**config.mk**
```make
export PLATFORM = asap7
export DESIGN_NAME = mold_header_rx
export DESIGN_NICKNAME = d
export VERILOG_FILES = /design/src/rtl/mold_pkg.sv /design/src/rtl/keep_thermo_cnt.sv /design/src/rtl/mold_header_rx.sv
export SDC_FILE = /design/constraint.sdc
export NUM_CORES = 1
export LEC_CHECK = 0
export ABC_AREA = 0
export BUFFER_PORTS_ARGS = -buffer_cell BUFx4_ASAP7_75t_R
export CAP_MARGIN = 20
export CORE_MARGIN = 1
export CORE_UTILIZATION = 35
export CORNER = TC
export CTS_CLUSTER_DIAMETER = 8
export DETAILED_ROUTE_END_ITERATION = 10
export PLACE_DENSITY = 0.95
export SYNTH_ARGS = -nofsm -noshare
export SYNTH_HDL_FRONTEND = slang
export SYNTH_SLANG_ARGS = --single-unit
```
**constraint.sdc**
```tcl
# times in ps, capacitances in fF
create_clock -name clk -period 790 [get_ports clk]
set_clock_uncertainty 5 [all_clocks]
set_input_delay 197.5 -clock clk [delete_from_list [all_inputs] [get_ports clk]]
set_output_delay 197.5 -clock clk [all_outputs]
set_load 1 [all_outputs]
```
**src/rtl/mold_pkg.sv**
```systemverilog
// Shared definitions for the MoldUDP64 ingress path: bus widths, header
// byte offsets within the UDP payload, the end-of-session marker and the
// header phase encoding.
package mold_pkg;

   localparam int AXI_DATA_W  = 64;
   localparam int AXI_KEEP_W  = 8;
   localparam int ML_W        = 16;

   // Byte offsets of the header fields within the UDP payload
   localparam int SID_OFF     = 0;
   localparam int SEQ_OFF     = 10;
   localparam int CNT_OFF     = 18;
   localparam int MSG_LEN_OFF = 20;

   // Message count value that marks the end of a session
   localparam logic [15:0] MSG_CNT_EOS = 16'hFFFF;

   // Header beat phase: three header beats, then payload
   typedef enum logic [1:0] {
      H0      = 2'd0,
      H1      = 2'd1,
      H2      = 2'd2,
      PAYLOAD = 2'd3
   } mold_state_e;

endpackage

```
**src/rtl/keep_thermo_cnt.sv**
```systemverilog
// Counts the run of ones starting at bit 0 of a byte-enable vector.
// Bits after the first zero are ignored, so a malformed keep never
// reports bytes beyond a hole.
module keep_thermo_cnt #(
   parameter int D_W  = 8,
   parameter int D_LW = 4
) (
   input  logic [D_W-1:0]  data_i,
   output logic [D_LW-1:0] cnt_o
);

   logic [D_LW-1:0] cnt_s;
   logic            run_s;

   // Walk up from bit 0, counting until the first cleared bit
   always_comb begin
      cnt_s = {D_LW{1'b0}};
      run_s = 1'b1;
      for (int i = 0; i < D_W; i++) begin
         if (run_s && data_i[i]) begin
            cnt_s = cnt_s + {{(D_LW-1){1'b0}}, 1'b1};
         end else begin
            run_s = 1'b0;
         end
      end
   end

   assign cnt_o = cnt_s;

endmodule

```
**src/rtl/mold_header_rx.sv**
```systemverilog
// MoldUDP64 header parser. Tracks which header beat is on the bus and
// exposes session, sequence number and message count straight from the
// current beat with no added latency. Beats after the header are flagged
// as payload for the message splitter downstream.
module mold_header_rx #(
   parameter int AXI_DATA_W = 64,
   parameter int AXI_KEEP_W = 8,
   parameter int KEEP_LW    = 4,
   parameter int ML_W       = 16
) (
   input  logic                  clk,
   input  logic                  nreset,
   input  logic                  axis_tvalid_i,
   input  logic [AXI_KEEP_W-1:0] axis_tkeep_i,
   input  logic [AXI_DATA_W-1:0] axis_tdata_i,
   input  logic                  axis_tlast_i,
   output logic                  axis_tready_o,
   output logic                  sid_p0_v_o,
   output logic [63:0]           sid_p0_o,
   output logic                  sid_p1_v_o,
   output logic [15:0]           sid_p1_o,
   output logic                  seq_num_p0_v_o,
   output logic [47:0]           seq_num_p0_o,
   output logic                  seq_num_p1_v_o,
   output logic [15:0]           seq_num_p1_o,
   output logic                  msg_cnt_v_o,
   output logic [ML_W-1:0]       msg_cnt_o,
   output logic                  eos_o,
   output logic [KEEP_LW-1:0]    beat_len_o,
   output logic                  payload_v_o,
   output logic                  hdr_err_o
);

   import mold_pkg::*;

   // Lane positions of the fields inside their beats (H1 starts at byte 8,
   // H2 at byte 16)
   localparam int SID0_LO_BIT  = (SID_OFF - 0) * 8;
   localparam int SEQ0_LO_BIT  = (SEQ_OFF - 8) * 8;
   localparam int CNT_LO_BIT   = (CNT_OFF - 16) * 8;
   // Bytes of H2 needed to hold the whole message count
   localparam int CNT_END_LANE = CNT_OFF + 2 - 16;
   // Bytes of H2 that are still header; anything beyond is message data
   localparam int MSG_LANE     = MSG_LEN_OFF - 16;

   mold_state_e      state_r;
   logic [KEEP_LW-1:0] beat_len_s;
   logic             beat_ok_s;
   logic             in_h0_s;
   logic             in_h1_s;
   logic             in_h2_s;
   logic             in_pl_s;
   logic             cnt_fits_s;
   logic             has_msg_s;

   keep_thermo_cnt #(
      .D_W  (AXI_KEEP_W),
      .D_LW (KEEP_LW)
   ) u_keep_cnt (
      .data_i (axis_tkeep_i),
      .cnt_o  (beat_len_s)
   );

   // Header phase tracker: advances on each accepted beat, tlast restarts
   always_ff @(posedge clk) begin
      if (!nreset) begin
         state_r <= H0;
      end else if (axis_tvalid_i) begin
         if (axis_tlast_i) begin
            state_r <= H0;
         end else begin
            case (state_r)
               H0:      state_r <= H1;
               H1:      state_r <= H2;
               H2:      state_r <= PAYLOAD;
               PAYLOAD: state_r <= PAYLOAD;
               default: state_r <= H0;
            endcase
         end
      end else begin
         state_r <= state_r;
      end
   end

   // A beat only counts outside reset; this gates every qualifier
   assign beat_ok_s  = nreset & axis_tvalid_i;
   assign in_h0_s    = beat_ok_s & (state_r == H0);
   assign in_h1_s    = beat_ok_s & (state_r == H1);
   assign in_h2_s    = beat_ok_s & (state_r == H2);
   assign in_pl_s    = beat_ok_s & (state_r == PAYLOAD);
   assign cnt_fits_s = (beat_len_s >= KEEP_LW'(CNT_END_LANE));
   assign has_msg_s  = (beat_len_s >  KEEP_LW'(MSG_LANE));

   assign axis_tready_o  = 1'b1;
   assign beat_len_o     = beat_len_s;

   assign sid_p0_v_o     = in_h0_s;
   assign sid_p0_o       = in_h0_s ? axis_tdata_i[SID0_LO_BIT +: 64] : 64'd0;

   assign sid_p1_v_o     = in_h1_s;
   assign sid_p1_o       = in_h1_s ? axis_tdata_i[15:0] : 16'd0;
   assign seq_num_p0_v_o = in_h1_s;
   assign seq_num_p0_o   = in_h1_s ? axis_tdata_i[SEQ0_LO_BIT +: 48] : 48'd0;

   assign seq_num_p1_v_o = in_h2_s;
   assign seq_num_p1_o   = in_h2_s ? axis_tdata_i[15:0] : 16'd0;

   assign msg_cnt_v_o    = in_h2_s & cnt_fits_s;
   assign msg_cnt_o      = msg_cnt_v_o ? axis_tdata_i[CNT_LO_BIT +: ML_W] : {ML_W{1'b0}};
   assign eos_o          = msg_cnt_v_o & (msg_cnt_o == MSG_CNT_EOS);

   // Bytes 20+ of H2 already belong to the first message
   assign payload_v_o    = in_pl_s | (in_h2_s & has_msg_s);

   // Packet closed before the message count was fully delivered
   assign hdr_err_o      = axis_tlast_i & (in_h0_s | in_h1_s | (in_h2_s & ~cnt_fits_s));

endmodule

```
**asap7_excerpts/config.mk**
```make
# Some lines of asap7/config.mk
# The design's config.mk overrides what is set with ?=.
export DONT_USE_CELLS          = *x1p*_ASAP7* *xp*_ASAP7*
export DONT_USE_CELLS          += SDF* ICG*
export IO_PLACER_H             ?= M4
export IO_PLACER_V             ?= M5
export PLACE_DENSITY ?= 0.60
export MIN_ROUTING_LAYER       ?= M2
export MIN_CLK_ROUTING_LAYER   ?= M4
export MAX_ROUTING_LAYER       ?= M7
```
**asap7_excerpts/tech.lef**
```lef
# Some lines of asap7/lef/asap7_tech_1x_201209.lef
LAYER M1
  TYPE ROUTING ;
  DIRECTION VERTICAL ;
  PITCH 0.036 ;
  WIDTH 0.018 ;
END M1
LAYER M2
  TYPE ROUTING ;
  DIRECTION HORIZONTAL ;
  WIDTH 0.018 ;
  PITCH 0.045 0.036 ;
END M2
LAYER M3
  TYPE ROUTING ;
  DIRECTION VERTICAL ;
  PITCH 0.036 ;
  WIDTH 0.018 ;
END M3
LAYER M4
  TYPE ROUTING ;
  DIRECTION HORIZONTAL ;
  PITCH 0.048 ;
  WIDTH 0.024 ;
END M4
LAYER M5
  TYPE ROUTING ;
  DIRECTION VERTICAL ;
  PITCH 0.048 ;
  WIDTH 0.024 ;
END M5
LAYER M6
  TYPE ROUTING ;
  DIRECTION HORIZONTAL ;
  PITCH 0.064 ;
  WIDTH 0.032 ;
END M6
LAYER M7
  TYPE ROUTING ;
  DIRECTION VERTICAL ;
  PITCH 0.064 ;
  WIDTH 0.032 ;
  TYPE ROUTING ;
  DIRECTION VERTICAL ;
END M7
# Some lines of asap7/lef/asap7sc7p5t_28_R_1x_220121a.lef
SITE asap7sc7p5t
  CLASS CORE ;
  SIZE 0.054 BY 0.270 ;
END asap7sc7p5t
```
**asap7_excerpts/setRC.tcl**
```tcl
# Some lines of asap7/setRC.tcl
# Resistance in kohm and capacitance in fF, per um of wire. Final timing uses extracted values instead.
set_layer_rc -layer M2 -resistance 4.62311E-02 -capacitance 1.84542E-01
set_layer_rc -layer M3 -resistance 3.63251E-02 -capacitance 1.53955E-01
set_layer_rc -layer M4 -resistance 2.03083E-02 -capacitance 1.89434E-01
set_layer_rc -layer M5 -resistance 1.93005E-02 -capacitance 1.71593E-01
set_layer_rc -layer M6 -resistance 1.18619E-02 -capacitance 1.76146E-01
set_layer_rc -layer M7 -resistance 1.25311E-02 -capacitance 1.47030E-01
set_wire_rc -signal -resistance 3.23151E-02 -capacitance 1.73323E-01
set_wire_rc -clock -resistance 5.13971E-02 -capacitance 1.44549E-01
```
**asap7_excerpts/cells.lib**
```liberty
/* Excerpt of the cell library that the flow read, with its values unchanged. It holds, for a
   selection of cell families, the type with the most total area after synthesis of run 1. Some
   cells of the worst setup path after synthesis of run 1 are included. Delay tables are given for
   some arcs of that path, cut to the rows and columns near its slews and loads. All files have the
   units and conditions of the first. Other cells, attributes and tables are omitted. */
/* asap7/lib/NLDM/asap7sc7p5t_INVBUF_RVT_TT_nldm_220122.lib.gz */
library (asap7sc7p5t_INVBUF_RVT_TT_nldm_211120) {
  delay_model : table_lookup;
  capacitive_load_unit (1,ff);
  leakage_power_unit : "1pW";
  time_unit : "1ps";
  voltage_unit : "1V";
  nom_temperature : 25;
  nom_voltage : 0.7;
  operating_conditions (PVT_0P7V_25C) {
    process : 1;
    temperature : 25;
    voltage : 0.7;
  }
  lu_table_template (delay_template_7x7_x1) {
    variable_1 : input_net_transition;
    variable_2 : total_output_net_capacitance;
  }
  cell (BUFx12f_ASAP7_75t_R) {
    area : 0.26244;
    pin (Y) {
      direction : output;
      function : "A";
      timing () {
        related_pin : "A";
        timing_sense : positive_unate;
        timing_type : combinational;
        cell_rise (delay_template_7x7_x1) {
          index_1 ("10, 20");
          index_2 ("5.76, 11.52");
          values ( \
            "16.961, 19.547", \
            "20.194, 22.7676" \
          );
        }
      }
    }
    pin (A) {
      direction : input;
      capacitance : 2.34288;
      rise_capacitance : 2.34288;
      fall_capacitance : 2.34141;
    }
  }
  cell (BUFx3_ASAP7_75t_R) {
    area : 0.08748;
    leakage_power () {
      value : 204.636;
    }
    pin (Y) {
      direction : output;
      function : "A";
      timing () {
        related_pin : "A";
        timing_sense : positive_unate;
        timing_type : combinational;
        cell_rise (delay_template_7x7_x1) {
          index_1 ("5, 10");
          index_2 ("2.88, 5.76, 11.52");
          values ( \
            "17.743, 21.9643, 29.8402", \
            "19.5031, 23.7218, 31.6066" \
          );
        }
      }
    }
    pin (A) {
      direction : input;
      capacitance : 0.62959;
      rise_capacitance : 0.62959;
      fall_capacitance : 0.629566;
    }
  }
  cell (INVx1_ASAP7_75t_R) {
    area : 0.04374;
    leakage_power () {
      value : 51.1588;
    }
    pin (Y) {
      direction : output;
      function : "!A";
    }
    pin (A) {
      direction : input;
      capacitance : 0.619928;
      rise_capacitance : 0.619928;
      fall_capacitance : 0.619647;
    }
  }
}
/* asap7/lib/NLDM/asap7sc7p5t_OA_RVT_TT_nldm_211120.lib.gz */
library (asap7sc7p5t_OA_RVT_TT_nldm_211120) {
  cell (OAI21x1_ASAP7_75t_R) {
    area : 0.11664;
    leakage_power () {
      value : 140.085;
    }
    pin (Y) {
      direction : output;
      function : "(!A1 * !A2) + (!B)";
    }
    pin (A1) {
      direction : input;
      capacitance : 1.1124;
      rise_capacitance : 1.1124;
      fall_capacitance : 1.09705;
    }
    pin (A2) {
      direction : input;
      capacitance : 0.952497;
      rise_capacitance : 0.952497;
      fall_capacitance : 0.952422;
    }
    pin (B) {
      direction : input;
      capacitance : 1.25069;
      rise_capacitance : 1.24855;
      fall_capacitance : 1.25069;
    }
  }
}
/* asap7/lib/NLDM/asap7sc7p5t_SEQ_RVT_TT_nldm_220123.lib */
library (asap7sc7p5t_SEQ_RVT_TT_nldm_220123) {
  cell (DFFHQNx1_ASAP7_75t_R) {
    area : 0.2916;
    leakage_power () {
      value : 229.737;
    }
    pin (QN) {
      direction : output;
      function : "IQN";
    }
    pin (CLK) {
      direction : input;
      capacitance : 0.474736;
      rise_capacitance : 0.474467;
      fall_capacitance : 0.474736;
    }
    pin (D) {
      direction : input;
      capacitance : 0.558822;
      rise_capacitance : 0.558822;
      fall_capacitance : 0.555706;
    }
    ff (IQN,IQNN) {
      clocked_on : "CLK";
      next_state : "!D";
    }
  }
}
/* asap7/lib/NLDM/asap7sc7p5t_SIMPLE_RVT_TT_nldm_211120.lib.gz */
library (asap7sc7p5t_SIMPLE_RVT_TT_nldm_211120) {
  lu_table_template (delay_template_7x7_x1) {
    variable_1 : input_net_transition;
    variable_2 : total_output_net_capacitance;
  }
  cell (AND2x4_ASAP7_75t_R) {
    area : 0.1458;
    pin (Y) {
      direction : output;
      function : "(A * B)";
      timing () {
        related_pin : "B";
        timing_sense : positive_unate;
        timing_type : combinational;
        cell_rise (delay_template_7x7_x1) {
          index_1 ("10, 20");
          index_2 ("2.88, 5.76");
          values ( \
            "20.1789, 23.7591", \
            "23.3771, 26.9482" \
          );
        }
      }
    }
    pin (A) {
      direction : input;
      capacitance : 1.02282;
      rise_capacitance : 1.02282;
      fall_capacitance : 1.00014;
    }
    pin (B) {
      direction : input;
      capacitance : 0.986417;
      rise_capacitance : 0.98545;
      fall_capacitance : 0.986417;
    }
  }
  cell (AND3x1_ASAP7_75t_R) {
    area : 0.08748;
    leakage_power () {
      value : 100.76;
    }
    pin (Y) {
      direction : output;
      function : "(A * B * C)";
      timing () {
        related_pin : "B";
        timing_sense : positive_unate;
        timing_type : combinational;
        cell_rise (delay_template_7x7_x1) {
          index_1 ("10, 20, 40");
          index_2 ("0.72, 1.44");
          values ( \
            "24.1001, 27.8392", \
            "26.3619, 30.0796", \
            "30.2558, 34.1009" \
          );
        }
      }
    }
    pin (A) {
      direction : input;
      capacitance : 0.589755;
      rise_capacitance : 0.589102;
      fall_capacitance : 0.589755;
    }
    pin (B) {
      direction : input;
      capacitance : 0.553015;
      rise_capacitance : 0.553015;
      fall_capacitance : 0.541101;
    }
    pin (C) {
      direction : input;
      capacitance : 0.55229;
      rise_capacitance : 0.55229;
      fall_capacitance : 0.539277;
    }
  }
}
```
; ---- Use of the excerpt's cells after synthesis of run 1
[synth_cells_by_type]
columns = cell, count, area_um2
row1 = AND3x1, 83, 7.261
row2 = BUFx3, 16, 1.400
row3 = AND2x4, 9, 1.312
row4 = DFFHQNx1, 2, 0.583
row5 = OAI21x1, 3, 0.350
row6 = INVx1, 7, 0.306
row7 = BUFx12f, 1, 0.262
row8 = other types (14), 108, 9.798
row9 = total, 229, 21.272

; ---- Worst setup path after synthesis of run 1, arc by arc
; OpenSTA, ideal clock, no wires.
[synth_path_start]
path_kind = in2out
port_arrival_ps = 197.5
[synth_arcs]
columns = cell, arc, edges, input_transition_ps, fanout, load_cap_fF, cell_delay_ps
row1 = BUFx3, A->Y, rise->rise, 0.0, 8, 4.90, 19.0
row2 = AND3x1, B->Y, rise->rise, 18.6, 2, 1.18, 28.4
row3 = AND3x1, B->Y, rise->rise, 17.3, 1, 1.20, 28.2
row4 = BUFx6f, A->Y, rise->rise, 17.1, 9, 6.58, 21.8
row5 = BUFx12f, A->Y, rise->rise, 14.0, 10, 9.87, 20.1
row6 = AND2x4, B->Y, rise->rise, 12.7, 1, 1.00, 18.7
[synth_path_end]
t_arrival_ps = 333.7
required_time_ps = 587.5
slack_ps = 253.8

==> impl_metrics.py, run 1 <==
metrics = {
    "synth": {
        "syn_inst": 229,
        "yosysWarnings": 1,
        "synth_cell_types": 21,
        "yosysSeqAreaShare_pct": 2.74,
        "ys_seq_elements": 2,
        "postSynth.topFlopCell": "DFFHQNx1",
        "synthesis.nets": 305,
        "synth.top_cell.area_share_pct": 34.1,
        "syn_avg_cell_area_um2": 0.0929,
        "async_flop_share_pct": 0,
        "synth_area_leaders": "AND3x1 (34%), AND2x2 (30%), BUFx3 (6.6%)",
        "netlist_area_um2": 21.3,
        "yosys.area.top_type": "AND3x1",
    },
    "layout": {
        "final_util_pct": 78.9,
        "area_growth_pct": 117,
        "drive_gt1_share_pct": 75.8,
        "final_common_cell": "BUFx4",
        "fin_nets": 531,
        "top_regs": "state_r (2)",
        "final_cell_mix": "BUFx4 (247), AND3x1 (83), AND2x2 (73), AND2x4 (9), INVx1 (7)",
        "top_register": "state_r",
        "n_fill_cell": 302,
        "largest_reg_flops": 2,
        "antenna_cells": 0,
    },
    "die": {
        "fp.dieH_um": 9.80,
        "ios": 249,
        "fp.coreArea_um2": 58.4,
        "die_w_um": 9.80,
        "dieArea_um2": 96.0,
        "rows": 28,
        "initial_core_util_pct": 36.4,
    },
    "route": {
        "vias": 3203,
        "vias_per_cell": 6.28,
        "wl_per_cell_um": 2.11,
        "firstDrtPassIters": 3,
        "drc": 0,
        "drtIter0Drc": 67,
        "final_antenna_net_count": 0,
        "routed_wl_um": 1080,
    },
    "clocking": {
        "clockBufferDepth": 2,
        "hold_buffers": 0,
        "h-tree-depth": 1,
        "cts_resized": 0,
        "clk_latency_ps": 35,
        "cts-root-buf": "BUFx2",
        "clock-sinks": 2,
        "path_clk_slew_ps": 10,
        "postCtsSetupRepairBufs": 0,
        "cts_buffers": 3,
        "cts_tree": "done",
    },
    "grt": {
        "grt_first_pass_wirelength_um": 1610,
        "grt_pass1_vias": 2970,
        "grt_use_total_pct": 13.0,
        "overflow": 0,
        "grt_max_degree": 83,
    },
    "placement": {
        "dp_hpwl_um": 908,
        "post-place-ws_ps": 144,
        "gp_congestion": 0.598,
        "io_buffers": 247,
    },
    "power_and_ir_drop": {
        "cellLeakagePower_nw": 67.4,
        "max-vdd-ir-drop_uv": 336,
        "cellPowerDensity_nw_per_um2": 1000,
    },
    "timing": {
        "max_freq_ghz": 1.54,
        "hold_violations": 0,
        "slew_headroom_pct": 35.3,
        "rsz0062_at_grt": "false",
        "fin_crit_ps": 648,
        "fin_hold_ws_ps": 79.6,
        "setup_tns_ps": 0,
        "finalSetupViolations": 0,
        "tightest_slew_ps": 207,
        "fin_crit_sh_pct": 82.0,
        "report.final.slew_viol_count": 0,
        "setup_ws_ps": 142,
    },
    "status": {
        "status": "complete, no violations",
    },
    "setup_path": {
        "end_kind": "output pin",
        "path_class": "input pin to output pin",
        "crit_fanout": 18,
        "cp.arrival_ps": 446,
        "rrSetupSlack_ps": 566,
        "cp_data_required_time_ps": 588,
        "cp-start-kind": "input pin",
    },
    "hold_path": {
        "hold_path.class": "register to register",
    },
    "job": {
        "drv_cap": 0,
    },
}
[stage by stage]
step           std cells  power (mW)  area, um^2
5_1_grt              510      0.0480        46.1
2_1_floorplan        229      0.0164        21.3
3_5_place_dp         506      0.0392        45.8
4_1_cts              510      0.0464        46.1
3_3_place_gp         506      0.0388        45.8
6_report             510      0.0463        46.1
[cell usage after synthesis, types with 2 or more instances]
cell and number:
AND2x2 73, AND2x4 9, AND3x1 83, AND4x1 6, AND4x2 2, AO21x1 2
AO32x1 2, BUFx2 12, BUFx3 16, DFFHQNx1 2, INVx1 7, NAND2x1 2
NOR2x1 2, OA211x2 2, OAI21x1 3
[critical path, stage by stage]
cell    delay (ps)
BUFx4           22
AND4x2          49
AND3x1          89
AND4x2          58
BUFx4           25
[cell type report]
class / instances / area (um^2) / share of cell area (%)
timing repair buffer: 251 / 25.6 / 55.5
multi-input combinational: 189 / 17.7 / 38.3
tap: 56 / 1.63 / 3.54
sequential: 2 / 0.598 / 1.30
inverter: 7 / 0.306 / 0.664
clock buffer: 4 / 0.292 / 0.633
tie: 1 / 0.0437 / 0.0949
[final timing paths]
path	start	end	cells after the start
worst max-delay path	axis_tkeep_i[3]	eos_o	5
worst min-delay path	state_r[0]	state_r[0]	2
worst max register to register	state_r[1]	state_r[0]	3
worst min register to register	state_r[0]	state_r[0]	2
[where the power goes]
| group | total, mW | leakage [nW] | switching, mW | internal (mW) |
|---|---|---|---|---|
| Sequential | 0.00336 | 0.498 | 0.000127 | 0.00323 |
| Combinational | 0.0358 | 66.7 | 0.0136 | 0.0222 |
| Clock | 0.00711 | 0.273 | 0.00209 | 0.00502 |
| Total | 0.0463 | 67.4 | 0.0158 | 0.0304 |
[metal layers]
metal  up-vias  routed length (um)  track usage, %
M2        1517                 338            25.5
M5           0                 122            7.64
M3         329                 447            23.5
M4         139                 169            7.42
M6           0                   0               0
M7           -                   0               0
M1        1218                   -               -
[kinds of logic (layout without fill, tap and decap cells)]
logic type	count (synthesis)	in the layout	share of synthesized area, %
AO/OA/AOI/OAI	10	10	5.14
flip-flops	2	2	2.74
buffers and inverters	37	262	14.1
AND/OR/NAND/NOR	179	179	77.9
other	1	1	0.206
Note: power is estimated with default switching activity, not from simulation.
==> run 2: changes to the inputs <==
CORE_UTILIZATION = 29   (was 35)
PLACE_DENSITY = 0.88   (was 0.95)
clock period = 593 ps   (was 790 ps; I/O delays follow)
==> impl_metrics.py, run 2 (synthesized netlist as in run 1, its figures left out) <==
metrics = {
    "grt": {
        "grtUsagem2_pct": 20.8,
        "gr-max-usage-layer": "M2",
        "grt_pass1_vias": 2908,
        "grt_max_degree": 83,
        "overflow": 0,
        "gr-usage-m4_pct": 6.86,
        "use_m3_pct": 19.7,
        "grt_use_total_pct": 10.4,
        "grt_first_pass_wirelength_um": 1520,
    },
    "timing": {
        "setup_tns_ps": 0,
        "slew_headroom_pct": 36.0,
        "finalSetupViolations": 0,
        "fin_crit_sh_pct": 90.2,
        "fin_crit_ps": 535,
        "report.final.slew_viol_count": 0,
        "tightest_slew_ps": 205,
        "fin_hold_ws_ps": 78.8,
        "max_freq_ghz": 1.87,
        "hold_violations": 0,
        "rsz0062_at_grt": "false",
    },
    "clocking": {
        "h-tree-depth": 1,
        "hold_buffers": 0,
        "cts-root-buf": "BUFx2",
        "postCtsSetupRepairBufs": 0,
        "clock-sinks": 2,
        "clockBufferDepth": 2,
        "cts_resized": 0,
        "cts_buffers": 3,
        "clk_latency_ps": 34,
        "path_clk_slew_ps": 10,
        "cts_tree": "done",
    },
    "layout": {
        "top_regs": "state_r (2)",
        "drive_gt1_share_pct": 75.9,
        "antenna_cells": 0,
        "top_register": "state_r",
        "largest_reg_flops": 2,
        "final_cell_mix": "BUFx4 (247), AND3x1 (83), AND2x2 (73), AND2x4 (9), INVx1 (7)",
        "fin_nets": 533,
        "final_common_cell": "BUFx4",
        "area_growth_pct": 118,
    },
    "hold_path": {
        "hold_path.class": "register to register",
    },
    "setup_path": {
        "cp_data_required_time_ps": 440,
        "cp-start-kind": "input pin",
        "end_kind": "output pin",
        "cp.arrival_ps": 381,
        "rrSetupSlack_ps": 359,
        "crit_fanout": 82,
        "path_class": "input pin to output pin",
    },
    "die": {
        "fp.dieH_um": 10.6,
        "ios": 249,
        "die_w_um": 10.6,
        "initial_core_util_pct": 29.8,
        "dieArea_um2": 112,
        "rows": 31,
        "fp.coreArea_um2": 71.4,
    },
    "route": {
        "vias": 3080,
        "vias_per_cell": 5.95,
        "drc": 0,
        "wl_m2_um": 322,
        "firstDrtPassIters": 2,
        "wl_per_cell_um": 1.98,
        "wl_m3_um": 446,
        "routed_wl_um": 1020,
        "wl_m4_um": 169,
        "drtIter0Drc": 78,
        "final_antenna_net_count": 0,
    },
    "placement": {
        "gp_congestion": 0.603,
        "io_buffers": 247,
        "dp_hpwl_um": 871,
    },
    "job": {
        "drv_cap": 0,
    },
    "power_and_ir_drop": {
        "max-vdd-ir-drop_uv": 470,
        "cellPowerDensity_nw_per_um2": 1320,
        "cellLeakagePower_nw": 67.8,
    },
    "status": {
        "status": "complete, no violations",
    },
}
[run 2: cell types whose count changed in the layout (fill, tap and decap cells not counted)]
cell	delta
BUFx3	+2
[run 2: worst paths after layout]
kind	startpoint	cells after the start	endpoint
min reg2reg	state_r[0]	2	state_r[0]
min	state_r[0]	2	state_r[0]
max	axis_tvalid_i	5	sid_p0_v_o
max reg2reg	state_r[1]	4	state_r[0]
[run 2: report_power, final]
part | total (mW) | switching [mW] | internal, mW
registers | 0.00476 | 0.000459 | 0.00430
logic | 0.0471 | 0.0175 | 0.0296
clock network | 0.00939 | 0.00270 | 0.00669
[run 2: cell type report]
type	instances	area, um^2
fill	416	25.0
timing repair buffer	253	25.7
inverter	7	0.306
clock buffer	4	0.292
multi-input combinational	189	17.7
tie	1	0.0437
tap	62	1.81
sequential	2	0.598
[run 2: through the flow]
| stage | total power [mW] | cell area [um^2] | worst slack, ps | std cells | util [%] |
|---|---|---|---|---|---|
| after detailed placement | 0.0521 | 46.1 | 67.5 | 514 | 64.6 |
| after global placement | 0.0517 | 46.1 | 70.9 | 514 | 64.6 |
| after CTS | 0.0615 | 46.4 | 67.0 | 518 | 65.0 |
| final | 0.0613 | 46.4 | 58.3 | 518 | 65.0 |
| after floorplan | 0.0218 | 21.3 | 155 | 229 | - |
| after global routing | 0.0636 | 46.4 | 46.7 | 518 | 65.0 |
[run 2: per-layer routing]
| layer | vias to the layer above | part of all wire [%] |
|---|---|---|
| M7 | - | 0 |
| M6 | 0 | 0 |
| M5 | 0 | 8.5 |
| M4 | 127 | 17 |
| M3 | 301 | 44 |
| M2 | 1430 | 31 |
| M1 | 1222 | - |
[run 2: worst max-delay path, cell delays in order]
cell    delay (ps)
BUFx4           25
AND3x1          29
BUFx3           78
AND2x2          45
BUFx4           25
==> run 3: changes to the inputs <==
==> constraint.sdc (replaced) <==
# times in ps, capacitances in fF
create_clock -name clk -period 593 [get_ports clk]
set_clock_uncertainty 5 [all_clocks]
set_input_delay 29.65 -clock clk [delete_from_list [all_inputs] [get_ports clk]]
set_output_delay 29.65 -clock clk [all_outputs]
set_load 1 [all_outputs]
==> impl_metrics.py, run 3 (synthesized netlist as in run 1, its figures left out) <==
metrics = {
    "setup_path": {
        "cp_top_family": "buffers and inverters",
        "cp-start-kind": "register",
        "path_class": "register to output pin",
        "cp_slowest_cell": "AND4x1",
        "cpPeakStageDelay_ps": 121,
        "end_kind": "output pin",
        "worst-path-buf-inv": 3,
        "cp.arrival_ps": 436,
        "worstPathCellList": "BUFx3 -> AND4x1 -> BUFx3 -> AND2x2 -> BUFx4",
        "cp_data_required_time_ps": 558,
        "crit_fanout": 66,
        "path_common_cell": "BUFx3",
    },
    "clocking": {
        "cts-root-buf": "BUFx2",
        "cts_resized": 0,
        "cts_buffers": 3,
        "postCtsSetupRepairBufs": 0,
        "clockBufferDepth": 2,
        "h-tree-depth": 1,
        "clk_latency_ps": 34,
        "clock-sinks": 2,
        "cts_tree": "done",
        "path_clk_slew_ps": 10,
        "hold_buffers": 0,
    },
    "route": {
        "wl_m3_um": 450,
        "vias_per_cell": 5.95,
        "final_antenna_net_count": 0,
        "wl_m4_um": 145,
        "vias": 3064,
        "routed_wl_um": 1050,
        "wl_m2_um": 349,
        "wl_per_cell_um": 2.03,
        "firstDrtPassIters": 3,
        "drtIter0Drc": 55,
        "drc": 0,
    },
    "timing": {
        "finalSetupViolations": 0,
        "slew_headroom_pct": 34.6,
        "fin_crit_sh_pct": 79.4,
        "hold_violations": 0,
        "rsz0062_at_grt": "false",
        "report.final.slew_viol_count": 0,
        "tightest_slew_ps": 209,
        "fin_crit_ps": 471,
        "max_freq_ghz": 2.12,
        "setup_tns_ps": 0,
    },
    "die": {
        "fp.dieH_um": 10.6,
        "ios": 249,
        "initial_core_util_pct": 29.8,
        "die_w_um": 10.6,
        "rows": 31,
        "dieArea_um2": 112,
        "fp.coreArea_um2": 71.4,
    },
    "layout": {
        "area_growth_pct": 117,
        "fin_cells": 515,
        "fin_nets": 530,
        "top_register": "state_r",
        "n_fill_cell": 422,
        "final_cell_mix": "BUFx4 (247), AND3x1 (83), AND2x2 (73), AND2x4 (9), INVx1 (7)",
        "drive_gt1_share_pct": 75.7,
        "final_common_cell": "BUFx4",
        "top_regs": "state_r (2)",
        "antenna_cells": 0,
        "largest_reg_flops": 2,
        "fin_area_um2": 46.2,
    },
    "power_and_ir_drop": {
        "max-vdd-ir-drop_uv": 442,
        "cellLeakagePower_nw": 67.2,
        "power_mw": 0.0615,
        "cellPowerDensity_nw_per_um2": 1330,
    },
    "placement": {
        "dpl.cell_count": 511,
        "gp_congestion": 0.584,
        "dp_hpwl_um": 875,
        "io_buffers": 247,
        "place_area_um2": 45.9,
    },
    "grt": {
        "grt_max_degree": 83,
        "grt_first_pass_wirelength_um": 1510,
        "overflow": 0,
        "grt_pass1_vias": 2844,
        "grt_use_total_pct": 10.5,
    },
    "job": {
        "drv_cap": 0,
    },
    "hold_path": {
        "hold_path.class": "input pin to register",
    },
    "status": {
        "status": "complete, no violations",
    },
}
==> run 3: cell types whose count changed in the layout (fill, tap and decap cells not counted) <==
| cell | delta |
|---|---|
| BUFx3 | -3 |
==> run 3: stage by stage <==
| step | hold slack (ps) | util [%] | setup WS (ps) |
|---|---|---|---|
| after global placement | 57.4 | 64.3 | 168 |
| after floorplan | 27.7 | - | 365 |
| final | 20.2 | 64.7 | 122 |
| after global routing | 17.7 | 64.7 | 103 |
| after CTS | 19.1 | 64.7 | 122 |
| after detailed placement | 57.6 | 64.3 | 160 |
==> run 3: per-layer routing <==
metal	global-route usage, %	part of all wire (%)
M2	20.9	33
M3	19.9	43
M4	5.84	14
M5	5.02	9.5
M6	0	0
M7	0	0
==> run 3: layout make-up <==
type	instances	area [um^2]	area share [%]
timing repair buffer	250	25.5	55.2
clock buffer	4	0.292	0.632
sequential	2	0.598	1.29
multi-input combinational	189	17.7	38.2
tap	62	1.81	3.92
tie	1	0.0437	0.0947
inverter	7	0.306	0.663
==> run 3: worst paths after layout <==
kind / startpoint / cells past startpoint / to / slack, ps
min: nreset / 2 / state_r[0] / 20
min reg2reg: state_r[0] / 2 / state_r[0] / 79
max: state_r[1] / 5 / seq_num_p0_o[20] / 122
max reg2reg: state_r[1] / 3 / state_r[0] / 367
==> run 3: where the power goes <==
group	leakage [nW]	internal, mW	switching, mW
sequential	0.498	0.00430	0.000172
clock	0.273	0.00669	0.00281
combinational	66.5	0.0295	0.0180
==> run 3: worst reg2reg max path, delay by kind of cell, from the launching register on <==
| kind | cells | stage delay [ps] |
|---|---|---|
| AO/OA/AOI/OAI | 2 | 77 |
| buffers and inverters | 1 | 76 |
| flip-flops | 1 | 57 |
